<file path="src/rtl/tone_sequencer.sv">
// Queued square-wave note player: {note, duration} commands enter a FIFO and
// are played one after another, with an optional silent gap between notes.
module tone_sequencer #(
  parameter int CLK_HZ      = 100_000_000,
  parameter int NUM_OCTAVES = 4,
  parameter int FIFO_DEPTH  = 8,
  parameter int DUR_W       = 16,
  parameter int GAP_MS      = 10
) (
  input  logic                              CLK,
  input  logic                              RST_N,
  input  logic                              CMD_VALID,
  output logic                              CMD_READY,
  input  logic [7:0]                        NOTE,
  input  logic [DUR_W-1:0]                  DUR_MS,
  input  logic                              STOP,
  output logic                              SPEAKER,
  output logic                              BUSY,
  output logic                              NOTE_DONE,
  output logic [$clog2(FIFO_DEPTH+1)-1:0]   FIFO_COUNT
);

  // Half-period in clocks of semitone s in octave 5, rounded to nearest.
  function automatic int base_half(input int s);
    real f;
    f = 440.0 * (2.0 ** (real'(s + 3) / 12.0));
    return $rtoi(real'(CLK_HZ) / (2.0 * f) + 0.5);
  endfunction

  localparam int BASE [12] = '{base_half(0), base_half(1), base_half(2),
                               base_half(3), base_half(4), base_half(5),
                               base_half(6), base_half(7), base_half(8),
                               base_half(9), base_half(10), base_half(11)};
  localparam int HW   = $clog2(BASE[0] + 1);
  localparam int MS   = CLK_HZ / 1000;
  localparam int PW   = (MS > 1) ? $clog2(MS) : 1;
  localparam int AW   = (FIFO_DEPTH > 1) ? $clog2(FIFO_DEPTH) : 1;
  localparam int CW   = $clog2(FIFO_DEPTH + 1);
  localparam int MAXN = 12 * NUM_OCTAVES;
  localparam logic [DUR_W-1:0] GAP_V = DUR_W'(GAP_MS);

  function automatic logic [HW-1:0] half_of(input logic [7:0] note);
    logic [HW-1:0] h;
    h = '0;
    for (int o = 0; o < NUM_OCTAVES; o++)
      for (int s = 0; s < 12; s++)
        if (int'(note) == 1 + 12 * o + s) h = HW'(BASE[s] >> o);
    return h;
  endfunction

  typedef enum logic [1:0] {S_IDLE, S_LOAD, S_PLAY, S_GAP} state_t;

  state_t            r_state, w_state_nxt;
  logic [7:0]        r_mem_note [FIFO_DEPTH];
  logic [DUR_W-1:0]  r_mem_dur  [FIFO_DEPTH];
  logic [AW-1:0]     r_wr, r_rd;
  logic [CW-1:0]     r_count, w_count_nxt;
  logic [PW-1:0]     r_pre;
  logic [DUR_W-1:0]  r_ms_left;
  logic [HW-1:0]     r_hcnt, r_half;
  logic              r_rest, r_spk, r_done;
  logic              w_full, w_push, w_pop, w_tick, w_last, w_half_hit, w_head_rest;
  logic [7:0]        w_head_note;
  logic [DUR_W-1:0]  w_head_dur;

  assign w_full      = (r_count == CW'(FIFO_DEPTH));
  assign CMD_READY   = RST_N && !w_full && !STOP;
  assign w_push      = CMD_VALID && CMD_READY;
  assign w_pop       = (r_state == S_LOAD) && (r_count != '0) && !STOP;
  assign w_count_nxt = STOP ? '0 : r_count + CW'(w_push) - CW'(w_pop);
  assign w_head_note = r_mem_note[r_rd];
  assign w_head_dur  = r_mem_dur[r_rd];
  assign w_head_rest = (w_head_note == 8'd0) || (int'(w_head_note) > MAXN);
  assign w_tick      = (r_pre == PW'(MS - 1));
  assign w_last      = w_tick && (r_ms_left == DUR_W'(1));
  assign w_half_hit  = (r_hcnt == r_half - HW'(1));

  assign SPEAKER    = r_spk;
  assign NOTE_DONE  = r_done;
  assign FIFO_COUNT = r_count;
  assign BUSY       = (r_count != '0) || (r_state != S_IDLE);

  always_ff @(posedge CLK) begin
    if (w_push) begin
      r_mem_note[r_wr] <= NOTE;
      r_mem_dur[r_wr]  <= DUR_MS;
    end
  end

  always_ff @(posedge CLK or negedge RST_N) begin
    if (!RST_N) begin
      r_wr    <= '0;
      r_rd    <= '0;
      r_count <= '0;
    end else begin
      r_count <= w_count_nxt;
      if (STOP) begin
        r_wr <= '0;
        r_rd <= '0;
      end else begin
        if (w_push) r_wr <= r_wr + AW'(1);
        if (w_pop)  r_rd <= r_rd + AW'(1);
      end
    end
  end

  always_ff @(posedge CLK or negedge RST_N) begin
    if (!RST_N) r_state <= S_IDLE;
    else        r_state <= w_state_nxt;
  end

  // A zero-length entry is dropped in LOAD and the next one is fetched directly.
  always_comb begin
    w_state_nxt = r_state;
    case (r_state)
      S_IDLE: if (r_count != '0) w_state_nxt = S_LOAD;
      S_LOAD: begin
        if (w_head_dur == '0) w_state_nxt = (w_count_nxt != '0) ? S_LOAD : S_IDLE;
        else                  w_state_nxt = S_PLAY;
      end
      S_PLAY: begin
        if (w_last) begin
          if (GAP_MS != 0) w_state_nxt = S_GAP;
          else             w_state_nxt = (r_count != '0) ? S_LOAD : S_IDLE;
        end
      end
      S_GAP:   if (w_last) w_state_nxt = (r_count != '0) ? S_LOAD : S_IDLE;
      default: w_state_nxt = S_IDLE;
    endcase
    if (STOP) w_state_nxt = S_IDLE;
  end

  always_ff @(posedge CLK) begin
    if (r_state == S_LOAD) begin
      r_half <= half_of(w_head_note);
      r_rest <= w_head_rest;
    end
  end

  always_ff @(posedge CLK or negedge RST_N) begin
    if (!RST_N) begin
      r_pre     <= '0;
      r_ms_left <= '0;
      r_hcnt    <= '0;
      r_spk     <= 1'b0;
      r_done    <= 1'b0;
    end else begin
      r_done <= 1'b0;
      if (STOP) begin
        r_pre     <= '0;
        r_ms_left <= '0;
        r_hcnt    <= '0;
        r_spk     <= 1'b0;
      end else begin
        case (r_state)
          S_LOAD: begin
            r_pre     <= '0;
            r_hcnt    <= '0;
            r_spk     <= 1'b0;
            r_ms_left <= w_head_dur;
          end
          S_PLAY: begin
            if (w_last) begin
              r_done    <= 1'b1;
              r_spk     <= 1'b0;
              r_pre     <= '0;
              r_hcnt    <= '0;
              r_ms_left <= GAP_V;
            end else begin
              if (w_tick) begin
                r_pre     <= '0;
                r_ms_left <= r_ms_left - DUR_W'(1);
              end else begin
                r_pre <= r_pre + PW'(1);
              end
              // Rests run the same counters but keep the output low.
              if (w_half_hit) begin
                r_hcnt <= '0;
                r_spk  <= ~r_spk & ~r_rest;
              end else begin
                r_hcnt <= r_hcnt + HW'(1);
              end
            end
          end
          S_GAP: begin
            r_spk <= 1'b0;
            if (w_tick) begin
              r_pre     <= '0;
              r_ms_left <= r_ms_left - DUR_W'(1);
            end else begin
              r_pre <= r_pre + PW'(1);
            end
          end
          default: r_spk <= 1'b0;
        endcase
      end
    end
  end

endmodule

</file>
<file path="config.mk">
export PLATFORM = ihp-sg13g2
export DESIGN_NAME = tone_sequencer
export DESIGN_NICKNAME = d
export VERILOG_FILES = /design/src/rtl/tone_sequencer.sv
export SDC_FILE = /design/constraint.sdc
export NUM_CORES = 1
export LEC_CHECK = 0
export BUFFER_PORTS_ARGS = -buffer_cell sg13g2_buf_2
export CORE_MARGIN = 18
export CORE_UTILIZATION = 44
export CTS_CLUSTER_SIZE = 4
export DETAILED_ROUTE_END_ITERATION = 12
export PLACE_DENSITY = 0.69
export SKIP_CTS_REPAIR_TIMING = 1
export SLEW_MARGIN = 10
export SYNTH_ARGS = -nofsm -noshare
export SYNTH_HDL_FRONTEND = slang
export SYNTH_SLANG_ARGS = --single-unit
</file>
<file path="constraint.sdc">
create_clock -name CLK -period 4.1 [get_ports CLK]
set_clock_uncertainty 0.15 [all_clocks]
set_input_delay 0.205 -clock CLK [delete_from_list [all_inputs] [get_ports CLK]]
set_output_delay 0.205 -clock CLK [all_outputs]
set_load 0.01 [all_outputs]
</file>
# == After elaboration in Yosys (flattened, before gate mapping) ==
# Memory sizes are Yosys's and may differ from the RTL's.
# Cells that the tools add are included.
# word_totals
regBits,82
mem_bits_rw,192
inputBits,28
n_memories,2
# op_classes
n_addsub,8
n_lt_le_gt_ge,1
n_eq_ne,59
mux,81
bitwise,3
reduce_logical,28
# mem_list
name,depth,word_bits,rd,rd_clocked_by_memory_dff,write_ports,line_no,text
r_mem_dur,8,16,1,0,1,55,logic [DUR_W-1:0] r_mem_dur [FIFO_DEPTH];
r_mem_note,8,8,1,0,1,54,logic [7:0] r_mem_note [FIFO_DEPTH];
# ops
cell,n
2-to-1 mux 16 bit,15
2-to-1 mux 17 bit,13
2-to-1 mux 15 bit,12
2-to-1 mux 14 bit,12
== test 8 x 7 -> 1 bit (second input constant),17
== test 8 x 6 -> 1 bit (second input constant),16
== test 8 x 5 -> 1 bit (second input constant),8
case mux 17 bit (3 select lines),1
case mux 16 bit (3 select lines),1
OR reduction 41 bit,1
adder 17 x 1 -> 17 bit (second input constant),2
case mux 17 bit (2 select lines),1
== test 8 x 4 -> 1 bit (second input constant),4
OR reduction 29 bit,1
2-to-1 mux 11 bit,2
2-to-1 mux 10 bit,2
== test 17 bit,1
== test 17 bit (second input constant),1
OR reduction 17 bit,1
subtractor 17 x 1 -> 17 bit (second input constant),1
== test 16 x 1 -> 1 bit (second input constant),1
== test 8 x 3 -> 1 bit (second input constant),2
zero test 16 bit,1
subtractor 16 x 1 -> 16 bit (second input constant),1
30 further kinds,63

# == Depth between registers and ports, before layout ==
# Gate-level depths: netlist of the first run.
# An unclocked memory read counts as a cell.
# logic_depth
ltp_word,49
mapped_depth,13
ltp_nobuf,8

# == Least setup slack after synthesis of the first run ==
# No wires, ideal clock.
# synth_path
kind,flip-flop to flip-flop
start,register r_rd[0]
end,register r_state[0]
setup_time_ns,0.128
arrival_time_ns,1.699
required_ns,3.822
path_slack_ns,2.123
path_stages_with_launch,12
path_buffers,4
period_less_slack_ns,1.977
cell_sequence,dfrbpq_1 -> buf_8 -> buf_4 -> buf_4 -> buf_2 -> mux4_1 -> mux2_1 -> nor4_1 -> nand4_1 -> nand2_1 -> nand4_1 -> o21ai_1
# synth_via
elab_chain_cells,5
# synth_rtl
element,line_no,text
start: declaration,56,"logic [AW-1:0] r_wr, r_rd;"
start signal: assignment,102,if (w_pop) r_rd <= r_rd + AW'(1);
memory (8 x 16 bit),-,
zero test 16 bit,118,if (w_head_dur == '0) w_state_nxt = (w_count_nxt != '0) ? S_LOAD : S_IDLE;
2-to-1 mux 2 bit,118,
case mux 2 bit (4 select lines),115,case (r_state)
2-to-1 mux 2 bit,130,if (STOP) w_state_nxt = S_IDLE;
end signal: assignment,109,else r_state <= w_state_nxt;
end: declaration,53,"state_t r_state, w_state_nxt;"
# Every way passes these cells.
# A chain may end at the register's enable or synchronous reset.

# == Worst setup path after layout of the first run ==
# layout_path
start,register r_rd[2]
end,register r_half[8]
# layout_via
elab_chain_cells,48
elab_cells_between_ends,96
# layout_rtl
element,line_no,text
memory (8 x 8 bit) *,-,
== test 8 x 2 -> 1 bit,47,if (int'(note) == 1 + 12 * o + s) h = HW'(BASE[s] >> o);
2-to-1 mux 17 bit (7 in a row),47,
2-to-1 mux 16 bit (12 in a row),47,
2-to-1 mux 15 bit (12 in a row),47,
2-to-1 mux 14 bit (12 in a row),47,
2-to-1 mux 11 bit (2 in a row),47,
2-to-1 mux 10 bit,47,
end signal: assignment,135,r_half <= half_of(w_head_note);
end: declaration,60,"logic [HW-1:0] r_hcnt, r_half;"
# Every way passes the cells marked *; elsewhere a longest branch is shown, timed or not.

==> flow_metrics.py, run 1 <==
metrics = {
    "logic_synthesis": {
        "synth_area_leaders": "dfrbpq_1 49%, mux2_1 15%, mux4_1 5.8%, nor2_1 3.2%, buf_1 2.2%",
        "syn_area_um2": 27600,
        "ys_seq_area_share_pct": 48.6,
        "syn_avg_cell_area_um2": 19.4,
        "yosys_warnings": 1,
        "ys.flop_type": "dfrbpq_1",
        "yosys.area_share.simple_pct": 14.3,
        "synth_top_cell_area_share_pct": 48.6,
        "synthXorXnorAreaFrac_pct": 3.20,
        "ys_types": 40,
        "ys_ff_latch": 274,
        "synthMuxAreaShare_pct": 21.1,
        "synth_compound_area_share_pct": 6.78,
        "synthesis.instances": 1422,
        "yosysTopAreaCell": "dfrbpq_1",
        "synth_comb_area_leader": "multiplexers",
    },
    "cts": {
        "clk_latency_ns": 0.40,
        "clock_sink_count": 274,
        "clkTransAtPathRegs_ns": 0.02,
        "cts_max_level": 4,
        "clockBufferDepth": 3,
        "cts_tree": "built",
        "root_buffer": "buf_8",
        "numCtsBuffers": 86,
    },
    "floorplanning": {
        "dieArea_um2": 82100,
        "core_area_um2": 62400,
        "dieWidth_um": 287,
        "ios": 36,
        "die_h_um": 287,
        "start_util_pct": 44.3,
        "num_tap_cells": 0,
        "rows": 66,
    },
    "setup_path": {
        "worst_ep_required_time_ns": 4.20,
        "r2r-end": "r_half[8]",
        "rr_worst_depth": 15,
        "arrival_ns": 2.96,
        "path_buf_inv": 7,
        "worst_path_most_repeated_cell": "buf_1",
        "cpPeakStageDelay_ns": 0.28,
        "reg2reg_slack_ns": 1.24,
        "cp_top_family": "buffers and inverters",
        "endpoint_kind": "flip-flop",
        "path_class": "flip-flop to flip-flop",
        "crit_chain": "buf_1, buf_1, buf_1, mux4_1, mux2_1, buf_1, buf_1, or2_1, a21oi_2, buf_1, buf_1, nand3_1, a21oi_1, nor3_1, a22oi_1",
        "cp_slowest_cell": "buf_1",
        "r2r-start": "r_rd[2]",
        "startpoint_type": "flip-flop",
        "cp_max_fo": 8,
    },
    "sta": {
        "rsz0062_at_grt": "false",
        "hold_viol": 0,
        "final.setup.tns_ns": 0,
        "max_slew_margin_pct": 64.2,
        "period_share_pct": 69.7,
        "min_period_ns": 2.86,
        "max_freq_ghz": 0.350,
        "tightest_slew_ns": 0.898,
        "drv_fanout": 1,
        "slew_violations": 0,
        "finalSetupViolCount": 0,
    },
    "placed_design": {
        "io_buffers": 35,
        "dp.final_hpwl_mm": 37.2,
        "dp.cells": 1632,
        "place_congestion": 0.532,
    },
    "status": {
        "violations": "fanout limit",
        "status": "finished, violations left",
    },
    "detailed_routing": {
        "dr.pass1.iters": 5,
        "postRouteAntennaNets": 0,
        "drt-initial-drc-count": 716,
        "vias_per_cell": 6.51,
        "wl_per_cell_um": 29.4,
        "wl_mm": 51.6,
        "drc_errors": 0,
        "vias": 11400,
    },
    "global_routing": {
        "grt_util_all_layers_pct": 8.32,
        "grt-ovfl-total": 0,
        "grt_max_degree": 17,
        "grt_pass1_vias": 11900,
        "antenna_found_initial": 0,
        "grt_pass1_wl_mm": 81.2,
    },
    "finish": {
        "instances_no_fill": 1754,
        "regArea_um2": 13400,
        "layout_commonest_cell": "dfrbpq_1",
        "layout-drive-gt1-share_pct": 9.01,
        "layout_common_cells": "274 x dfrbpq_1, 233 x mux2_1, 210 x tiehi, 121 x nor2_1, 116 x buf_1",
        "num-nets-final": 1772,
        "n_fill_cell": 3230,
        "area_delta_synth_final_pct": 21.7,
        "multiInputGateArea_um2": 12500,
        "diodes": 0,
    },
    "worst_hold_path": {
        "hold_end": "r_wr[0]",
        "hp-start": "CMD_VALID",
        "hold-path-cell-count": 4,
        "hold_class": "input port to flip-flop",
    },
    "power_and_ir_drop": {
        "peakVddDrop_mv": 6.19,
        "powerDensity_nw_per_um2": 296,
        "p_leak_nw": 2060,
    },
    "run": {
        "maxCapViolCount": 0,
    },
}
==> tightest hold or removal path: stages <==
cell and delay (ns):
buf_2 0.09, and2_1 0.12, xnor2_1 0.09, nor2_1 0.03
==> cell usage after synthesis, types with 30 or more instances <==
cell type  count
a21oi_1       64
dfrbpq_1     274
nor2_1       121
mux4_1        42
xor2_1        30
inv_1         35
mux2_1       233
buf_1         84
buf_2         43
o21ai_1       60
nand3_1       53
nand2_1       61
nor3_1        43
xnor2_1       31
==> how the worst max path moves through the flow <==
stage | cells after the start | slack (ns) | end | start
5_1_grt | 15 | 1.06 | r_half[8] | r_rd[2]
2_1_floorplan | 11 | 2.12 | r_state[0] | r_rd[0]
4_1_cts | 15 | 1.34 | r_half[8] | r_rd[2]
3_3_place_gp | 10 | 1.43 | r_state[0] | r_rd[0]
6_report | 15 | 1.24 | r_half[8] | r_rd[2]
3_5_place_dp | 15 | 1.35 | r_half[8] | r_rd[2]
==> layer usage <==
layer	routed length [um]	up-vias	track usage [%]
Metal1	-	5747	-
Metal2	26400	5337	20.1
Metal3	23200	328	13.6
Metal4	1960	8	0.194
Metal5	49	-	0
==> report_power, final <==
part | switching, mW | total (mW) | internal [mW]
Sequential | 0.140 | 4.11 | 3.97
Clock | 1.18 | 4.58 | 3.40
Combinational | 0.735 | 1.28 | 0.541
Total | 2.05 | 9.96 | 7.91
==> flip-flops by register name, summed over array words and instances (netlist names) <==
signal	count
r_mem_dur	128
r_mem_note	64
r_half	17
r_hcnt	17
r_pre	17
r_ms_left	16
FIFO_COUNT	4
r_rd	3
r_wr	3
r_state	2
NOTE_DONE	1
SPEAKER	1
r_rest	1
==> area by class of cell <==
cell class | count | area share [%]
flip-flops and latches | 274 | 39.9
clock inverters | 1 | 0.0216
multi-input cells | 961 | 37.3
clock buffers | 97 | 13.0
inverters | 36 | 0.588
tie cells | 210 | 4.53
repair buffers | 175 | 4.61
==> stage by stage <==
stage	utilization (%)	power [mW]	cell area [um^2]	setup WS (ns)	hold slack, ns
final	53.9	9.96	33600	1.24	0.0189
after global routing	53.9	10.2	33600	1.06	0.00718
after detailed placement	46.2	5.36	28900	1.35	0.139
after global placement	46.2	5.34	28900	1.43	0.132
after CTS	53.3	9.94	33200	1.34	-0.138
after floorplan	-	5.10	29100	2.12	0.119
==> logic make-up after synthesis <==
family	Yosys count
other	1
DFF	274
xor gates and xnor gates	61
AOI/OAI and AO/OA	184
buffers and inverters	186
muxes	275
and+or+nand+nor	441
(Power assumes the default switching activity.)
==> inputs of run 2 (changes only) <==
--- a/config.mk
+++ b/config.mk
@@ -10,7 +10,7 @@
 export CORE_UTILIZATION = 44
 export CTS_CLUSTER_SIZE = 4
 export DETAILED_ROUTE_END_ITERATION = 12
-export PLACE_DENSITY = 0.69
+export PLACE_DENSITY = 0.72
 export SKIP_CTS_REPAIR_TIMING = 1
 export SLEW_MARGIN = 10
 export SYNTH_ARGS = -nofsm -noshare
==> constraint.sdc (replaced) <==
create_clock -name CLK -period 2.5 [get_ports CLK]
set_clock_uncertainty 0.15 [all_clocks]
set_input_delay 0.125 -clock CLK [delete_from_list [all_inputs] [get_ports CLK]]
set_output_delay 0.125 -clock CLK [all_outputs]
set_load 0.01 [all_outputs]
==> flow_metrics.py, run 2 (same netlist as run 1, synthesis figures left out) <==
metrics = {
    "setup_path": {
        "rr_worst_depth": 10,
        "startpoint_type": "flip-flop",
        "arrival_ns": 2.46,
        "endpoint_kind": "flip-flop",
        "worst_ep_required_time_ns": 2.63,
        "r2r-end": "r_hcnt[16]",
        "path_class": "flip-flop to flip-flop",
        "r2r-start": "r_half[0]",
        "critPathLaunch": "r_half[0]",
        "cp_max_fo": 8,
        "reg2reg_slack_ns": 0.17,
    },
    "sta": {
        "finalSetupViolCount": 0,
        "tightest_slew_ns": 0.516,
        "drv_fanout": 1,
        "hold_viol": 0,
        "max_freq_ghz": 0.429,
        "period_share_pct": 93.3,
        "final.setup.tns_ns": 0,
        "min_period_ns": 2.33,
        "max_slew_margin_pct": 79.4,
        "slew_violations": 0,
        "rsz0062_at_grt": "false",
    },
    "placed_design": {
        "postPlaceCellArea_um2": 29100,
        "io_buffers": 35,
        "place_congestion": 0.512,
        "dp.final_hpwl_mm": 37.1,
    },
    "finish": {
        "n_fill_cell": 3171,
        "diodes": 0,
        "layout_common_cells": "274 x dfrbpq_1, 233 x mux2_1, 210 x tiehi, 121 x nor2_1, 121 x buf_1",
        "layout-drive-gt1-share_pct": 9.74,
        "regMostFlops": "r_mem_dur",
        "num-nets-final": 1794,
        "largest_reg_flops": 128,
        "largestRegisters": "r_mem_dur (128), r_mem_note (64)",
        "area_delta_synth_final_pct": 22.5,
        "design_area_um2": 33900,
        "layout_commonest_cell": "dfrbpq_1",
    },
    "floorplanning": {
        "dieArea_um2": 82100,
        "die_h_um": 287,
        "ios": 36,
        "num_tap_cells": 0,
        "start_util_pct": 44.3,
        "rows": 66,
        "core_area_um2": 62400,
        "dieWidth_um": 287,
    },
    "global_routing": {
        "grt-ovfl-total": 0,
        "antenna_found_initial": 0,
        "grt_util_all_layers_pct": 8.32,
        "grt_pass1_vias": 12000,
        "grt_pass1_wl_mm": 81.1,
        "grt_max_degree": 17,
    },
    "cts": {
        "clkTransAtPathRegs_ns": 0.02,
        "cts_tree": "built",
        "cts_max_level": 4,
        "root_buffer": "buf_8",
        "clockBufferDepth": 3,
        "clk_latency_ns": 0.40,
        "numCtsBuffers": 86,
        "clock_sink_count": 274,
    },
    "worst_hold_path": {
        "hold_class": "input port to async pin",
    },
    "detailed_routing": {
        "metal3_length_mm": 22.9,
        "drt-initial-drc-count": 707,
        "postRouteAntennaNets": 0,
        "vias_per_cell": 6.51,
        "wl_mm": 51.8,
        "wl_per_cell_um": 29.2,
        "vias": 11600,
        "wl_metal4_mm": 2.93,
        "metal2_length_mm": 25.9,
        "drc_errors": 0,
        "dr.pass1.iters": 5,
    },
    "run": {
        "maxCapViolCount": 0,
    },
    "status": {
        "violations": "fanout limit",
        "status": "finished, violations left",
    },
    "power_and_ir_drop": {
        "p_leak_nw": 2060,
        "powerDensity_nw_per_um2": 484,
        "peakVddDrop_mv": 8.00,
    },
}
[run 2: cell types whose count changed in the layout (fill, tap and decap cells not counted)]
| cell | delta |
|---|---|
| buf_4 | +2 |
| dlygate4sd3_1 | +2 |
| buf_2 | +12 |
| buf_8 | +1 |
| buf_1 | +5 |
[run 2: how the worst max path moves through the flow]
| stage | to | slack [ns] | cells after the start |
|---|---|---|---|
| finish | r_hcnt[16] | 0.17 | 10 |
| global route | r_hcnt[9] | 0.001 | 10 |
| CTS | r_hcnt[16] | 0.21 | 10 |
| detailed placement | r_hcnt[16] | 0.22 | 10 |
| global placement | r_hcnt[16] | 0.22 | 10 |
| floorplan | r_state[0] | 0.52 | 11 |
[run 2: worst max-delay path, cell delays in order, from the launching register on]
cell and delay (ns):
dfrbpq_1 0.22, nor4_2 0.26, buf_1 0.18, nand4_1 0.14, xnor2_1 0.12, a221oi_1 0.10
nand4_1 0.21, and2_2 0.16, o21ai_1 0.36, buf_4 0.26, nor2_1 0.05
[run 2: where the power goes]
group          switching [mW]  internal, mW
registers               0.237          6.51
clock network            1.93          5.58
logic                    1.22         0.906
[run 2: layout make-up]
class,count,area [um^2],area share (%)
inverter,36,198,0.584
timing repair buffer,197,1780,5.26
tie,210,1520,4.50
clock inverter,1,7.26,0.0214
sequential,274,13400,39.6
clock buffer,97,4380,12.9
multi-input combinational,961,12500,37.1
[run 2: per-stage QoR]
stage	power, mW	util (%)	cells	hold slack, ns	setup WS (ns)
floorplan	8.37	-	1631	0.0720	0.523
global placement	8.78	46.6	1652	0.133	0.216
detailed placement	8.82	46.6	1652	0.137	0.217
CTS	16.4	53.6	1750	-0.225	0.211
global route	16.9	54.3	1776	0.0488	0.00111
finish	16.4	54.3	1776	0.0702	0.169
[run 2: layer usage]
metal | vias to the layer above | global-route usage, % | part of all wire [%]
Metal1 | 5780 | - | -
Metal2 | 5336 | 20.0 | 50
Metal3 | 434 | 13.4 | 44
Metal4 | 5 | 0.515 | 5.7
Metal5 | - | 0 | 0.091
==> inputs of run 3 (changes only) <==
--- a/config.mk
+++ b/config.mk
@@ -12,7 +12,6 @@
 export DETAILED_ROUTE_END_ITERATION = 12
 export PLACE_DENSITY = 0.72
 export SKIP_CTS_REPAIR_TIMING = 1
-export SLEW_MARGIN = 10
 export SYNTH_ARGS = -nofsm -noshare
 export SYNTH_HDL_FRONTEND = slang
 export SYNTH_SLANG_ARGS = --single-unit
==> constraint.sdc (replaced) <==
create_clock -name CLK -period 2.5 [get_ports CLK]
set_clock_uncertainty 0.15 [all_clocks]
set_input_delay 0.25 -clock CLK [delete_from_list [all_inputs] [get_ports CLK]]
set_output_delay 0.25 -clock CLK [all_outputs]
set_load 0.01 [all_outputs]
==> flow_metrics.py, run 3 (same netlist as run 1, synthesis figures left out) <==
metrics = {
    "setup_path": {
        "path_class": "flip-flop to flip-flop",
        "cp_max_fo": 8,
        "worst_ep_required_time_ns": 2.62,
        "worst_path_most_repeated_cell": "nand4_1",
        "startpoint_type": "flip-flop",
        "crit_chain": "nor4_2, buf_1, nand4_1, xnor2_1, a221oi_1, nand4_1, and2_2, o21ai_1, buf_8, nor2_2",
        "cp_slowest_cell": "o21ai_1",
        "endpoint_kind": "flip-flop",
        "arrival_ns": 2.47,
        "cpPeakStageDelay_ns": 0.40,
    },
    "global_routing": {
        "antenna_found_initial": 0,
        "grt_pass1_wl_mm": 81.4,
        "grt-ovfl-total": 0,
        "grt_max_degree": 17,
        "grt_pass1_vias": 11700,
        "grt_util_all_layers_pct": 8.42,
    },
    "detailed_routing": {
        "drc_errors": 0,
        "postRouteAntennaNets": 0,
        "vias_per_cell": 6.53,
        "wl_per_cell_um": 29.5,
        "wl_mm": 52.2,
        "drt-initial-drc-count": 723,
        "dr.pass1.iters": 5,
        "vias": 11600,
    },
    "finish": {
        "fin_util_pct": 54.2,
        "layout_commonest_cell": "dfrbpq_1",
        "num-nets-final": 1787,
        "regMostFlops": "r_mem_dur",
        "layout-drive-gt1-share_pct": 10.2,
        "n_fill_cell": 3166,
        "multiInputGateArea_um2": 12500,
        "layout_common_cells": "274 x dfrbpq_1, 233 x mux2_1, 210 x tiehi, 121 x nor2_1, 108 x buf_1",
        "largest_reg_flops": 128,
        "diodes": 0,
        "instances_no_fill": 1769,
        "regArea_um2": 13400,
        "largestRegisters": "r_mem_dur (128), r_mem_note (64)",
        "area_delta_synth_final_pct": 22.5,
    },
    "placed_design": {
        "place_congestion": 0.509,
        "dp.cells": 1646,
        "io_buffers": 35,
        "dp.final_hpwl_mm": 37.5,
    },
    "sta": {
        "final.setup.tns_ns": 0,
        "hold_viol": 0,
        "period_share_pct": 93.9,
        "max_slew_margin_pct": 79.2,
        "drv_fanout": 1,
        "whs_ns": 0.0806,
        "slew_violations": 0,
        "max_freq_ghz": 0.426,
        "finalSetupViolCount": 0,
        "rsz0062_at_grt": "false",
        "min_period_ns": 2.35,
        "tightest_slew_ns": 0.521,
    },
    "power_and_ir_drop": {
        "power_frac_clock_pct": 45.9,
        "p_leak_nw": 2060,
        "p_int_mw": 13.0,
        "power_frac_comb_pct": 13.0,
        "p_seq_share_pct": 41.2,
        "p_sw_mw": 3.38,
        "peakVddDrop_mv": 4.29,
        "powerDensity_nw_per_um2": 484,
        "switching_share_pct": 20.7,
    },
    "worst_hold_path": {
        "hold_class": "input port to flip-flop",
    },
    "floorplanning": {
        "ios": 36,
        "num_tap_cells": 0,
        "dieWidth_um": 287,
        "start_util_pct": 44.3,
        "rows": 66,
        "core_area_um2": 62400,
        "dieArea_um2": 82100,
        "die_h_um": 287,
    },
    "cts": {
        "cts_max_level": 4,
        "clkTransAtPathRegs_ns": 0.02,
        "cts_tree": "built",
        "clk_latency_ns": 0.40,
        "numCtsBuffers": 86,
        "clockBufferDepth": 3,
        "root_buffer": "buf_8",
        "clock_sink_count": 274,
    },
    "run": {
        "maxCapViolCount": 0,
    },
    "status": {
        "violations": "fanout limit",
        "status": "finished, violations left",
    },
}
[run 3: power groups by stage]
| stage | sequential [mW] | combinational (mW) | clock (mW) |
|---|---|---|---|
| 2_1_floorplan | 6.67 | 1.70 | 0 |
| 6_report | 6.75 | 2.12 | 7.51 |
| 5_1_grt | 6.78 | 2.32 | 7.75 |
| 3_3_place_gp | 6.76 | 2.01 | 0 |
| 3_5_place_dp | 6.78 | 2.04 | 0 |
| 4_1_cts | 6.75 | 2.06 | 7.54 |
[run 3: final timing paths]
path | startpoint | to | slack, ns | depth (start not counted)
setup / recovery | r_half[0] | r_hcnt[10] | 0.15 | 10
hold / removal | CMD_VALID | r_wr[0] | 0.08 | 4
setup reg to reg | r_half[0] | r_hcnt[10] | 0.15 | 10
hold reg to reg | r_half[15] | r_half[15] | 0.15 | 2
max in group asynchronous | RST_N | r_ms_left[6] | 0.84 | 6
min in group asynchronous | RST_N | r_hcnt[15] | 0.35 | 2
[run 3: stage by stage]
step	total power, mW	setup WS, ns	area (um^2)
floorplan	8.37	0.523	29100
global placement	8.78	0.248	29000
detailed placement	8.82	0.195	29000
CTS	16.3	0.190	33400
global route	16.9	0.0268	33800
finish	16.4	0.151	33800
[run 3: layer usage]
metal   wire length, um  GRT usage (%)  up-vias
Metal1                -              -     5774
Metal2            26800           20.6     5343
Metal3            22800           13.5      428
Metal4             2600          0.294       11
Metal5               43              0        -
[run 3: layout make-up]
cell class	count	area share (%)
Clock inverter	1	0.0214
Multi-Input combinational cell	961	37.1
Clock buffer	97	12.9
Sequential cell	274	39.7
Inverter	36	0.584
Tie cell	210	4.50
Timing Repair Buffer	190	5.20
[run 3: critical path, delay by kind of cell, from the launching register on]
kind | cells | cell delay, ns
DFF | 1 | 0.22
AOI/OAI and AO/OA | 2 | 0.51
xor gates and xnor gates | 1 | 0.13
buffers and inverters | 2 | 0.38
and+or+nand+nor | 5 | 0.85
